`src/rtl/switch_allocator_if.sv`:
```
// Request/grant bundle between the input buffers, the switch allocator and the crossbar.
// Adds timeout_err when SWITCH_ALLOCATOR_LOCK_TIMEOUT_EN is defined.
interface switch_allocator_if #(
  parameter int NUM_PORTS = 7,
  parameter int SEL_W     = $clog2(NUM_PORTS)
);
  // Handshake: input i's flit moves only in a cycle where grant[i]=1. Until then,
  // req_valid/req_outport/req_tail stay stable. xbar_sel[o] is meaningful only while
  // xbar_valid[o]=1. out_ready[o] is the downstream ready for output o.
  logic [NUM_PORTS-1:0]            req_valid;
  logic [NUM_PORTS-1:0][SEL_W-1:0] req_outport;
  logic [NUM_PORTS-1:0]            req_tail;
  logic [NUM_PORTS-1:0]            out_ready;
  logic [NUM_PORTS-1:0]            grant;
  logic [NUM_PORTS-1:0]            xbar_valid;
  logic [NUM_PORTS-1:0][SEL_W-1:0] xbar_sel;
`ifdef SWITCH_ALLOCATOR_LOCK_TIMEOUT_EN
  logic [NUM_PORTS-1:0]            timeout_err;

  modport master (output req_valid, req_outport, req_tail, out_ready,
                  input  grant, xbar_valid, xbar_sel, timeout_err);
  modport slave  (input  req_valid, req_outport, req_tail, out_ready,
                  output grant, xbar_valid, xbar_sel, timeout_err);
`else
  modport master (output req_valid, req_outport, req_tail, out_ready,
                  input  grant, xbar_valid, xbar_sel);
  modport slave  (input  req_valid, req_outport, req_tail, out_ready,
                  output grant, xbar_valid, xbar_sel);
`endif
endinterface

```
`src/rtl/switch_allocator.sv`:
```
// Per-output wormhole switch allocator: round-robin pick in IDLE, lock to the packet until its tail.
// Optional lock timeout is enabled by defining SWITCH_ALLOCATOR_LOCK_TIMEOUT_EN.
module switch_allocator #(
  parameter int NUM_PORTS = 7,
  parameter int SEL_W     = $clog2(NUM_PORTS)
`ifdef SWITCH_ALLOCATOR_LOCK_TIMEOUT_EN
  , parameter int TIMEOUT_CYCLES = 64
`endif
) (
  input  logic                 clk,
  input  logic                 rst,
  switch_allocator_if.slave    sa,
  output logic [NUM_PORTS-1:0] dbg_locked_o
);

  typedef enum logic {IDLE = 1'b0, LOCKED = 1'b1} state_e;

  state_e           state_q [NUM_PORTS];
  state_e           state_d [NUM_PORTS];
  logic [SEL_W-1:0] owner_q [NUM_PORTS];
  logic [SEL_W-1:0] owner_d [NUM_PORTS];
  logic [SEL_W-1:0] rr_q    [NUM_PORTS];
  logic [SEL_W-1:0] rr_d    [NUM_PORTS];
  logic [SEL_W-1:0] sel_q   [NUM_PORTS];
  logic [SEL_W-1:0] src     [NUM_PORTS];
  logic [NUM_PORTS-1:0] cand [NUM_PORTS];
  logic [NUM_PORTS-1:0] xfer;
  logic [NUM_PORTS-1:0] grant_c;
  logic                 found;
  int                   idx;

`ifdef SWITCH_ALLOCATOR_LOCK_TIMEOUT_EN
  localparam int CNT_W = $clog2(TIMEOUT_CYCLES) + 1;
  logic [CNT_W-1:0]     cnt_q [NUM_PORTS];
  logic [CNT_W-1:0]     cnt_d [NUM_PORTS];
  logic [NUM_PORTS-1:0] err_q;
  logic [NUM_PORTS-1:0] err_d;
  assign sa.timeout_err = err_q;
`endif

  always_comb begin : cand_comb
    for (int o = 0; o < NUM_PORTS; o++) begin
      for (int i = 0; i < NUM_PORTS; i++) begin
        cand[o][i] = sa.req_valid[i] && (sa.req_outport[i] == SEL_W'(o));
      end
    end
  end

  always_ff @(posedge clk or posedge rst) begin : state_reg
    if (rst) begin
      for (int o = 0; o < NUM_PORTS; o++) begin
        state_q[o] <= IDLE;
        owner_q[o] <= '0;
        rr_q[o]    <= SEL_W'(NUM_PORTS - 1);
        sel_q[o]   <= '0;
`ifdef SWITCH_ALLOCATOR_LOCK_TIMEOUT_EN
        cnt_q[o]   <= '0;
`endif
      end
`ifdef SWITCH_ALLOCATOR_LOCK_TIMEOUT_EN
      err_q <= '0;
`endif
    end else begin
      for (int o = 0; o < NUM_PORTS; o++) begin
        state_q[o] <= state_d[o];
        owner_q[o] <= owner_d[o];
        rr_q[o]    <= rr_d[o];
        if (xfer[o]) sel_q[o] <= src[o];
`ifdef SWITCH_ALLOCATOR_LOCK_TIMEOUT_EN
        cnt_q[o]   <= cnt_d[o];
`endif
      end
`ifdef SWITCH_ALLOCATOR_LOCK_TIMEOUT_EN
      err_q <= err_d;
`endif
    end
  end

  always_comb begin : next_state_comb
`ifdef SWITCH_ALLOCATOR_LOCK_TIMEOUT_EN
    err_d = '0;
`endif
    for (int o = 0; o < NUM_PORTS; o++) begin
      state_d[o] = state_q[o];
      owner_d[o] = owner_q[o];
      rr_d[o]    = rr_q[o];
`ifdef SWITCH_ALLOCATOR_LOCK_TIMEOUT_EN
      cnt_d[o]   = cnt_q[o];
`endif
      case (state_q[o])
        IDLE: begin
          if (xfer[o]) begin
            rr_d[o] = src[o];
            if (!sa.req_tail[src[o]]) begin
              state_d[o] = LOCKED;
              owner_d[o] = src[o];
`ifdef SWITCH_ALLOCATOR_LOCK_TIMEOUT_EN
              cnt_d[o]   = '0;
`endif
            end
          end
        end
        LOCKED: begin
          if (xfer[o]) begin
`ifdef SWITCH_ALLOCATOR_LOCK_TIMEOUT_EN
            cnt_d[o] = '0;
`endif
            if (sa.req_tail[owner_q[o]]) state_d[o] = IDLE;
          end
`ifdef SWITCH_ALLOCATOR_LOCK_TIMEOUT_EN
          // A stalled owner gives up the output after TIMEOUT_CYCLES idle locked cycles.
          else if (cnt_q[o] == CNT_W'(TIMEOUT_CYCLES - 1)) begin
            state_d[o] = IDLE;
            cnt_d[o]   = '0;
            err_d[o]   = 1'b1;
          end else begin
            cnt_d[o] = cnt_q[o] + 1'b1;
          end
`endif
        end
        default: state_d[o] = IDLE;
      endcase
    end
  end

  always_comb begin : output_comb
    xfer    = '0;
    grant_c = '0;
    found   = 1'b0;
    idx     = 0;
    for (int o = 0; o < NUM_PORTS; o++) begin
      src[o] = owner_q[o];
      found  = 1'b0;
      if (state_q[o] == IDLE) begin
        // Scan starts just past the last winner so it ends up lowest priority.
        for (int k = 1; k <= NUM_PORTS; k++) begin
          idx = int'(rr_q[o]) + k;
          if (idx >= NUM_PORTS) idx = idx - NUM_PORTS;
          if (!found && cand[o][idx]) begin
            found  = 1'b1;
            src[o] = SEL_W'(idx);
          end
        end
        xfer[o] = found && sa.out_ready[o];
      end else begin
        xfer[o] = cand[o][owner_q[o]] && sa.out_ready[o];
      end
      if (xfer[o]) grant_c[src[o]] = 1'b1;
    end

    sa.grant      = rst ? '0 : grant_c;
    sa.xbar_valid = rst ? '0 : xfer;
    for (int o = 0; o < NUM_PORTS; o++) begin
      sa.xbar_sel[o]  = rst ? '0 : (xfer[o] ? src[o] : sel_q[o]);
      dbg_locked_o[o] = (state_q[o] == LOCKED);
    end
  end

endmodule

```
`src/flat_wrapper.sv`:
```
// flat-port wrapper written by rule: the top's interface ports become plain ports
module switch_allocator_flat 
#(
  parameter int NUM_PORTS = 7,
  parameter int SEL_W     = $clog2(NUM_PORTS)

)
  (clk, rst, dbg_locked_o, sa_req_valid, sa_req_outport, sa_req_tail, sa_out_ready, sa_grant, sa_xbar_valid, sa_xbar_sel);
  switch_allocator_if #(.NUM_PORTS(NUM_PORTS), .SEL_W(SEL_W)) sa_i ();
  input  logic clk;
  input  logic rst;
  output logic [NUM_PORTS-1:0] dbg_locked_o;
  input wire logic [$bits(sa_i.req_valid)-1:0] sa_req_valid;
  input wire logic [$bits(sa_i.req_outport)-1:0] sa_req_outport;
  input wire logic [$bits(sa_i.req_tail)-1:0] sa_req_tail;
  input wire logic [$bits(sa_i.out_ready)-1:0] sa_out_ready;
  output wire logic [$bits(sa_i.grant)-1:0] sa_grant;
  output wire logic [$bits(sa_i.xbar_valid)-1:0] sa_xbar_valid;
  output wire logic [$bits(sa_i.xbar_sel)-1:0] sa_xbar_sel;
  assign sa_i.req_valid = sa_req_valid;
  assign sa_i.req_outport = sa_req_outport;
  assign sa_i.req_tail = sa_req_tail;
  assign sa_i.out_ready = sa_out_ready;
  assign sa_grant = sa_i.grant;
  assign sa_xbar_valid = sa_i.xbar_valid;
  assign sa_xbar_sel = sa_i.xbar_sel;
  switch_allocator #(.NUM_PORTS(NUM_PORTS), .SEL_W(SEL_W)) u_core (.clk(clk), .rst(rst), .sa(sa_i), .dbg_locked_o(dbg_locked_o));
endmodule
```
`config.mk`:
```
export PLATFORM = ihp-sg13g2
export DESIGN_NAME = switch_allocator_flat
export DESIGN_NICKNAME = d
export VERILOG_FILES = /design/src/rtl/switch_allocator_if.sv /design/src/rtl/switch_allocator.sv /design/src/flat_wrapper.sv
export SDC_FILE = /design/constraint.sdc
export NUM_CORES = 1
export LEC_CHECK = 0
export BUFFER_PORTS_ARGS = -buffer_cell sg13g2_buf_2
export CAP_MARGIN = 20
export CORE_AREA = 24 24 254 257
export CTS_CLUSTER_DIAMETER = 50
export CTS_CLUSTER_SIZE = 6
export DETAILED_ROUTE_END_ITERATION = 8
export DIE_AREA = 0 0 278 281
export GPL_ROUTABILITY_DRIVEN = 0
export MAX_ROUTING_LAYER = Metal4
export PLACE_DENSITY = 0.68
export SYNTH_ARGS = -nofsm -noshare
export SYNTH_HDL_FRONTEND = slang
export SYNTH_SLANG_ARGS = --single-unit
```
`constraint.sdc`:
```
create_clock -name clk -period 8.7 [get_ports clk]
set_input_delay 1.74 -clock clk [delete_from_list [all_inputs] [get_ports clk]]
set_output_delay 1.74 -clock clk [all_outputs]
set_load 0.02 [all_outputs]
```
==> results of run 1 <==
[tightest hold or removal path, cell delays in order, from the launching register on]
cell	delay [ns]
sg13g2_dfrbpq_1	0.16
sg13g2_nand2_1	0.04
sg13g2_nand2_1	0.05
[cells in the mapped netlist (all sizes together)]
| cell type | number |
|---|---|
| buf | 371 |
| nor2 | 242 |
| o21ai | 232 |
| nand2 | 223 |
| a21oi | 158 |
| nand3 | 120 |
| and2 | 93 |
| nor3 | 92 |
| a221oi | 90 |
| a22oi | 78 |
| inv | 77 |
| nand2b | 74 |
| nor4 | 71 |
| dfrbpq | 70 |
| mux2 | 70 |
| nor2b | 64 |
| nand4 | 52 |
| a21o | 51 |
| mux4 | 45 |
| or2 | 39 |
| and3 | 37 |
| nand3b | 27 |
| and4 | 19 |
| or3 | 16 |
| xnor2 | 15 |
| or4 | 10 |
[kinds of logic (layout without fill, tap and decap cells)]
family | after synthesis | after routing
xor+xnor | 15 | 15
buf+inv | 448 | 372
compound gates | 609 | 609
flops | 70 | 70
simple gates | 1179 | 1179
mux | 115 | 115
[power by group]
part / internal [W] / total (W) / switching [W]
registers: 0.000658 / 0.000777 / 0.000119
logic: 0.00141 / 0.00369 / 0.00228
clock network: 0.000279 / 0.000417 / 0.000137
total: 0.00235 / 0.00489 / 0.00253
[layout by cell type (no fill, tap or decap), types with 78 or more instances in the layout]
cell type	n
sg13g2_o21ai_1	232
sg13g2_nor2_1	221
sg13g2_nand2_1	213
sg13g2_buf_1	183
sg13g2_a21oi_1	157
sg13g2_nand3_1	120
sg13g2_and2_1	93
sg13g2_a221oi_1	90
sg13g2_nor3_1	86
sg13g2_buf_2	85
sg13g2_a22oi_1	78
[final timing paths]
path | depth (start not counted) | start | to
worst min-delay path | 2 | u_core.sel_q[17]$_DFF_PP0_ | u_core.sel_q[17]$_DFF_PP0_
worst min register to register | 2 | u_core.sel_q[17]$_DFF_PP0_ | u_core.sel_q[17]$_DFF_PP0_
max in group asynchronous | 8 | rst | u_core.rr_q[16]$_DFFE_PP1P_
worst max register to register | 15 | u_core.rr_q[6]$_DFFE_PP0P_ | u_core.owner_q[7]$_DFFE_PP0P_
min in group asynchronous | 2 | rst | u_core.sel_q[20]$_DFF_PP0_
worst max-delay path | 17 | sa_req_outport[20] | sa_grant[3]
[through the flow]
step,area (sq um),worst slack (ns),cells,hold slack [ns],utilization (%)
3_3_place_gp,26400,1.89,2333,0.280,50.6
6_report,27200,1.80,2360,0.290,52.1
2_1_floorplan,28700,3.16,2436,0.267,-
5_1_grt,27200,1.60,2360,0.304,52.1
4_1_cts,27200,1.86,2360,0.292,52.1
3_5_place_dp,26400,1.88,2333,0.283,50.6
[flip-flops by register name (all words and copies together) (netlist names)]
signal	count
u_core.owner_q	21
u_core.dbg_locked_o	7
u_core.sel_q	21
u_core.rr_q	21
[layout make-up]
| type | instances | area [sq um] |
|---|---|---|
| fillers | 3207 | 25000 |
| multi-input cells | 1918 | 20400 |
| flip-flops and latches | 70 | 3430 |
| repair buffers | 268 | 2100 |
| clock buffers | 17 | 749 |
| inverters | 77 | 464 |
| clock inverters | 10 | 54.4 |
[layer usage]
metal   vias to the layer above  GRT usage, %  wire length (um)
Metal1                     8541             -                 -
Metal5                        -             -                 0
Metal4                        0          1.17              9500
Metal3                     1567          22.1             38200
Metal2                     9096          30.9             35100
==> run_summary.xml, run 1 <==
<?xml version="1.0" encoding="UTF-8"?>
<metrics>
  <group name="die">
    <metric name="die-height" unit="um">281</metric>
    <metric name="die_area" unit="sq um">78100</metric>
    <metric name="nWellTaps" unit="">0</metric>
    <metric name="start_util" unit="%">55.1</metric>
    <metric name="core_area" unit="sq um">52100</metric>
    <metric name="fp.dieW" unit="um">278</metric>
    <metric name="fp_rows" unit="">60</metric>
    <metric name="ios" unit="">86</metric>
  </group>
  <group name="clock_network">
    <metric name="cts_inserted_buffers" unit="">17</metric>
    <metric name="clk_pin_slew_worst_paths" unit="ns">0.03</metric>
    <metric name="clock_latency" unit="ns">0.30</metric>
    <metric name="cts_resized" unit="">0</metric>
    <metric name="cts.sink_count" unit="">70</metric>
    <metric name="hold_buffers" unit="">0</metric>
    <metric name="post-cts-setup-buffers" unit="">0</metric>
    <metric name="cts-htree-levels" unit="">4</metric>
    <metric name="clk_root_buffer_cell" unit="">sg13g2_buf_8</metric>
    <metric name="clk_path_buf_depth" unit="">2</metric>
    <metric name="tritoncts" unit="">built</metric>
  </group>
  <group name="setup_path">
    <metric name="setup.worst_path.start_class" unit="">primary input</metric>
    <metric name="cp-end-kind" unit="">primary output</metric>
    <metric name="ff2ff_setup_slack" unit="ns">4.74</metric>
    <metric name="critPathMaxFanout" unit="">8</metric>
    <metric name="slowest_library_cell_on_the_worst_path" unit="">sg13g2_a221oi_1</metric>
    <metric name="critical_path_required" unit="ns">6.96</metric>
    <metric name="critical_path.cell_chain" unit="">buf_2 -&gt; nand2b_1 -&gt; buf_1 -&gt; buf_1 -&gt; or4_1 -&gt; nand4_1 -&gt; a221oi_1 -&gt; and3_1 -&gt; and2_1 -&gt; a21oi_1 -&gt; a221oi_1 -&gt; nand2_1 -&gt; nor2_1 -&gt; a21o_1 -&gt; a221oi_1 -&gt; a21oi_1 -&gt; buf_2</metric>
    <metric name="critical-path-max-stage-delay" unit="ns">0.48</metric>
    <metric name="worst_ep_arrival_time" unit="ns">5.16</metric>
    <metric name="cp_top_family" unit="">simple AND/OR/NAND/NOR gates</metric>
    <metric name="path_class" unit="">in -&gt; out</metric>
    <metric name="critical_path_buf_inv_count" unit="">4</metric>
    <metric name="cell_mode_on_critical_path" unit="">sg13g2_a221oi_1</metric>
  </group>
  <group name="run">
    <metric name="max_cap_violations" unit="">0</metric>
  </group>
  <group name="finish">
    <metric name="post_route_cells_drive_above_1_share" unit="%">7.50</metric>
    <metric name="antennaDiodeCount" unit="">0</metric>
    <metric name="syn_to_final_growth" unit="%">-5.38</metric>
    <metric name="final_net_count" unit="">2396</metric>
  </group>
  <group name="timing">
    <metric name="setup-violations-final" unit="">0</metric>
    <metric name="drv_fanout" unit="">1</metric>
    <metric name="finalSetupTns" unit="ns">0</metric>
    <metric name="rsz0062_at_grt" unit="">false</metric>
    <metric name="relSlewSlack" unit="%">62.8</metric>
    <metric name="timing.fmax" unit="GHz">0.145</metric>
    <metric name="clock_skew" unit="ns">0.00559</metric>
    <metric name="finalHoldViolCount" unit="">0</metric>
    <metric name="number_of_pins_exceeding_their_max_slew_limit_in_the_final_report" unit="">0</metric>
    <metric name="fin_crit_sh" unit="%">79.3</metric>
    <metric name="tightest_slew" unit="ns">0.932</metric>
    <metric name="finalWorstPathRequiredPeriod" unit="ns">6.90</metric>
  </group>
  <group name="yosys">
    <metric name="ys_warn_count" unit="">1</metric>
    <metric name="synth_xor_area_share" unit="%">0.758</metric>
    <metric name="syn_nets" unit="">2480</metric>
    <metric name="synth-seq-area-share" unit="%">11.9</metric>
    <metric name="post_synth_num_cell_types" unit="">42</metric>
    <metric name="netlist_area" unit="sq um">28700</metric>
    <metric name="average_footprint_of_a_synthesized_cell" unit="sq um">11.8</metric>
    <metric name="synthMuxAreaShare" unit="%">10.4</metric>
    <metric name="synthDominantAreaCellType" unit="">sg13g2_dfrbpq_1</metric>
    <metric name="synth.top_cells.by_area" unit="">sg13g2_dfrbpq_1, sg13g2_o21ai_1, sg13g2_mux4_1, sg13g2_nor2_1, sg13g2_nand2_1</metric>
    <metric name="synth_compound_gate_area_share" unit="%">22.1</metric>
    <metric name="synth.ff_latch_count" unit="">70</metric>
    <metric name="yosys.area.top_type_share" unit="%">11.9</metric>
    <metric name="synth_cells" unit="">2436</metric>
    <metric name="post_synth_and_or_nand_nor_area_fraction" unit="%">37.7</metric>
    <metric name="synth_comb_area_leader" unit="">simple AND/OR/NAND/NOR gates</metric>
  </group>
  <group name="route">
    <metric name="drt_iter0_markers" unit="">2386</metric>
    <metric name="drc_errors" unit="">0</metric>
    <metric name="detail-route-antenna-nets" unit="">0</metric>
    <metric name="postRouteWirelength" unit="um">82800</metric>
    <metric name="routedWlPerCell" unit="um">35.1</metric>
    <metric name="routed-via-count" unit="">19200</metric>
    <metric name="route.detailed.vias_per_inst" unit="">8.14</metric>
    <metric name="firstDrtPassIters" unit="">6</metric>
  </group>
  <group name="hold_path">
    <metric name="classification_of_the_worst_slack_hold_path" unit="">reg -&gt; reg</metric>
  </group>
  <group name="outcome">
    <metric name="failed_checks" unit="">max-fanout violations</metric>
    <metric name="result_of_the_run" unit="">complete, but fails checks</metric>
  </group>
  <group name="placed_design">
    <metric name="placement.io_buffers" unit="">85</metric>
    <metric name="sum_of_net_half_perimeters_after_detailed_placement" unit="um">66900</metric>
  </group>
  <group name="grt">
    <metric name="first_global_vias" unit="">17600</metric>
    <metric name="antenna_found_initial" unit="">0</metric>
    <metric name="grt.overflow.total" unit="">0</metric>
    <metric name="grt_first_pass_wirelength" unit="um">124000</metric>
    <metric name="grtUsageTotal" unit="%">18.4</metric>
    <metric name="grt_start_max_net_pins" unit="">17</metric>
  </group>
  <group name="power">
    <metric name="irDropWorstVdd" unit="V">0.00388</metric>
    <metric name="power-per-cell-area" unit="nW/um^2">180</metric>
    <metric name="leakagePower" unit="nW">1660</metric>
    <metric name="power.total" unit="W">0.00489</metric>
  </group>
</metrics>
Power figures use the tool's default switching activity.
==> run 2, diff against run 1 <==
==> constraint.sdc (replaced) <==
create_clock -name clk -period 7.1 [get_ports clk]
set_input_delay 1.42 -clock clk [delete_from_list [all_inputs] [get_ports clk]]
set_output_delay 1.42 -clock clk [all_outputs]
set_load 0.02 [all_outputs]
==> run_summary.xml, run 2 (synthesized netlist as in run 1, its figures left out) <==
<?xml version="1.0" encoding="UTF-8"?>
<metrics>
  <group name="outcome">
    <metric name="failed_checks" unit="">max-fanout violations</metric>
    <metric name="result_of_the_run" unit="">complete, but fails checks</metric>
  </group>
  <group name="grt">
    <metric name="grt_first_pass_wirelength" unit="um">124000</metric>
    <metric name="antenna_found_initial" unit="">0</metric>
    <metric name="grtUsageTotal" unit="%">18.5</metric>
    <metric name="first_global_vias" unit="">17800</metric>
    <metric name="grt.overflow.total" unit="">0</metric>
    <metric name="grt_start_max_net_pins" unit="">17</metric>
  </group>
  <group name="clock_network">
    <metric name="cts-htree-levels" unit="">4</metric>
    <metric name="clk_path_buf_depth" unit="">2</metric>
    <metric name="hold_buffers" unit="">0</metric>
    <metric name="cts.sink_count" unit="">70</metric>
    <metric name="cts_resized" unit="">0</metric>
    <metric name="cts_inserted_buffers" unit="">17</metric>
    <metric name="clk_pin_slew_worst_paths" unit="ns">0.03</metric>
    <metric name="post-cts-setup-buffers" unit="">0</metric>
    <metric name="clock_latency" unit="ns">0.31</metric>
    <metric name="tritoncts" unit="">built</metric>
    <metric name="clk_root_buffer_cell" unit="">sg13g2_buf_8</metric>
  </group>
  <group name="finish">
    <metric name="final_common_cell" unit="">sg13g2_o21ai_1</metric>
    <metric name="post_route_cells_drive_above_1_share" unit="%">7.49</metric>
    <metric name="biggestRegsByFlops" unit="">u_core.owner_q (21), u_core.rr_q (21), u_core.sel_q (21)</metric>
    <metric name="syn_to_final_growth" unit="%">-5.31</metric>
    <metric name="final_cell_mix" unit="">sg13g2_o21ai_1, sg13g2_nor2_1, sg13g2_nand2_1, sg13g2_buf_1, sg13g2_a21oi_1</metric>
    <metric name="area.sequential" unit="sq um">3430</metric>
    <metric name="multi_input_comb_area" unit="sq um">20400</metric>
    <metric name="final-instance-count-excl-fill" unit="">2363</metric>
    <metric name="final_net_count" unit="">2399</metric>
    <metric name="nFillCells" unit="">3211</metric>
    <metric name="antennaDiodeCount" unit="">0</metric>
    <metric name="postLayoutCellArea" unit="sq um">27200</metric>
  </group>
  <group name="route">
    <metric name="detail-route-antenna-nets" unit="">0</metric>
    <metric name="postRouteWirelength" unit="um">83200</metric>
    <metric name="routedWlPerCell" unit="um">35.2</metric>
    <metric name="drt_iter0_markers" unit="">2149</metric>
    <metric name="route.detailed.vias_per_inst" unit="">8.10</metric>
    <metric name="drc_errors" unit="">0</metric>
    <metric name="routed-via-count" unit="">19100</metric>
    <metric name="firstDrtPassIters" unit="">5</metric>
  </group>
  <group name="placed_design">
    <metric name="sum_of_net_half_perimeters_after_detailed_placement" unit="um">67300</metric>
    <metric name="placement.io_buffers" unit="">85</metric>
    <metric name="numPlacedInstances" unit="">2336</metric>
    <metric name="placedInstanceArea" unit="sq um">26400</metric>
  </group>
  <group name="setup_path">
    <metric name="worst_ep_arrival_time" unit="ns">4.83</metric>
    <metric name="critPathMaxFanout" unit="">8</metric>
    <metric name="cp-end-kind" unit="">primary output</metric>
    <metric name="path_class" unit="">in -&gt; out</metric>
    <metric name="setup.worst_path.start_class" unit="">primary input</metric>
    <metric name="critical_path_required" unit="ns">5.68</metric>
  </group>
  <group name="timing">
    <metric name="setup-violations-final" unit="">0</metric>
    <metric name="drv_fanout" unit="">1</metric>
    <metric name="tightest_slew" unit="ns">0.724</metric>
    <metric name="clock_skew" unit="ns">0.00850</metric>
    <metric name="relSlewSlack" unit="%">71.1</metric>
    <metric name="rsz0062_at_grt" unit="">false</metric>
    <metric name="finalHoldViolCount" unit="">0</metric>
    <metric name="number_of_pins_exceeding_their_max_slew_limit_in_the_final_report" unit="">0</metric>
    <metric name="fin_crit_sh" unit="%">88.0</metric>
    <metric name="timing.fmax" unit="GHz">0.160</metric>
    <metric name="finalWorstPathRequiredPeriod" unit="ns">6.25</metric>
    <metric name="finalSetupTns" unit="ns">0</metric>
  </group>
  <group name="power">
    <metric name="leakagePower" unit="nW">1660</metric>
    <metric name="power-per-cell-area" unit="nW/um^2">220</metric>
    <metric name="irDropWorstVdd" unit="V">0.00673</metric>
    <metric name="power.total" unit="W">0.00599</metric>
  </group>
  <group name="die">
    <metric name="core_area" unit="sq um">52100</metric>
    <metric name="start_util" unit="%">55.1</metric>
    <metric name="die-height" unit="um">281</metric>
    <metric name="ios" unit="">86</metric>
    <metric name="die_area" unit="sq um">78100</metric>
    <metric name="fp_rows" unit="">60</metric>
    <metric name="fp.dieW" unit="um">278</metric>
    <metric name="nWellTaps" unit="">0</metric>
  </group>
  <group name="hold_path">
    <metric name="classification_of_the_worst_slack_hold_path" unit="">reg -&gt; reg</metric>
  </group>
  <group name="run">
    <metric name="max_cap_violations" unit="">0</metric>
  </group>
</metrics>
[run 2: changes by cell type in the layout (fill, tap and decap cells not counted)]
cell,delta
sg13g2_buf_1,+3
[run 2: worst paths after layout]
path                                            start                              to  slack (ns)  depth (start not counted)
setup / recovery                      sa_req_valid[1]                     sa_grant[1]        0.85                         16
hold / removal             u_core.sel_q[17]$_DFF_PP0_      u_core.sel_q[17]$_DFF_PP0_        0.29                          2
setup reg to reg           u_core.rr_q[6]$_DFFE_PP0P_   u_core.owner_q[7]$_DFFE_PP0P_        3.19                         16
hold reg to reg            u_core.sel_q[17]$_DFF_PP0_      u_core.sel_q[17]$_DFF_PP0_        0.29                          2
max in group asynchronous                         rst  u_core.owner_q[17]$_DFFE_PP0P_        4.22                          8
min in group asynchronous                         rst      u_core.sel_q[20]$_DFF_PP0_        1.40                          2
[run 2: through the flow]
step                setup WS, ns  hold slack, ns  utilization, %
finish                     0.849           0.292            52.1
global route               0.671           0.309            52.1
CTS                         1.00           0.295            52.1
detailed placement          1.01           0.285            50.6
global placement           0.911           0.280            50.6
floorplan                   2.20           0.267               -
[run 2: where the power goes]
group	switching [W]	internal [W]
combinational	0.00279	0.00174
clock	0.000166	0.000342
sequential	0.000146	0.000806
[run 2: area by class of cell]
cell class / instances / share of cell area [%]
multi-input cells: 1918 / 74.9
flip-flops and latches: 70 / 12.6
repair buffers: 271 / 7.80
clock buffers: 17 / 2.76
inverters: 77 / 1.71
clock inverters: 10 / 0.200
[run 2: worst max-delay path, cell delays in order]
cell and delay, ns:
sg13g2_buf_2 0.08, sg13g2_nor2b_1 0.40, sg13g2_nand2_1 0.31, sg13g2_a221oi_1 0.37, sg13g2_o21ai_1 0.31, sg13g2_mux2_1 0.20, sg13g2_a221oi_1 0.09, sg13g2_a221oi_1 0.49
sg13g2_a21oi_1 0.19, sg13g2_o21ai_1 0.24, sg13g2_buf_1 0.18, sg13g2_nor2b_1 0.08, sg13g2_a22oi_1 0.10, sg13g2_and3_1 0.14, sg13g2_a21oi_1 0.10, sg13g2_buf_2 0.13
[run 2: routing by layer]
metal | vias up | track usage [%] | part of all wire (%) | routed length, um
Metal1 | 8539 | - | - | -
Metal3 | 1648 | 22.2 | 46 | 38300
Metal4 | 0 | 1.92 | 13 | 10800
Metal2 | 8942 | 30.4 | 41 | 34000
Metal5 | - | - | 0 | 0
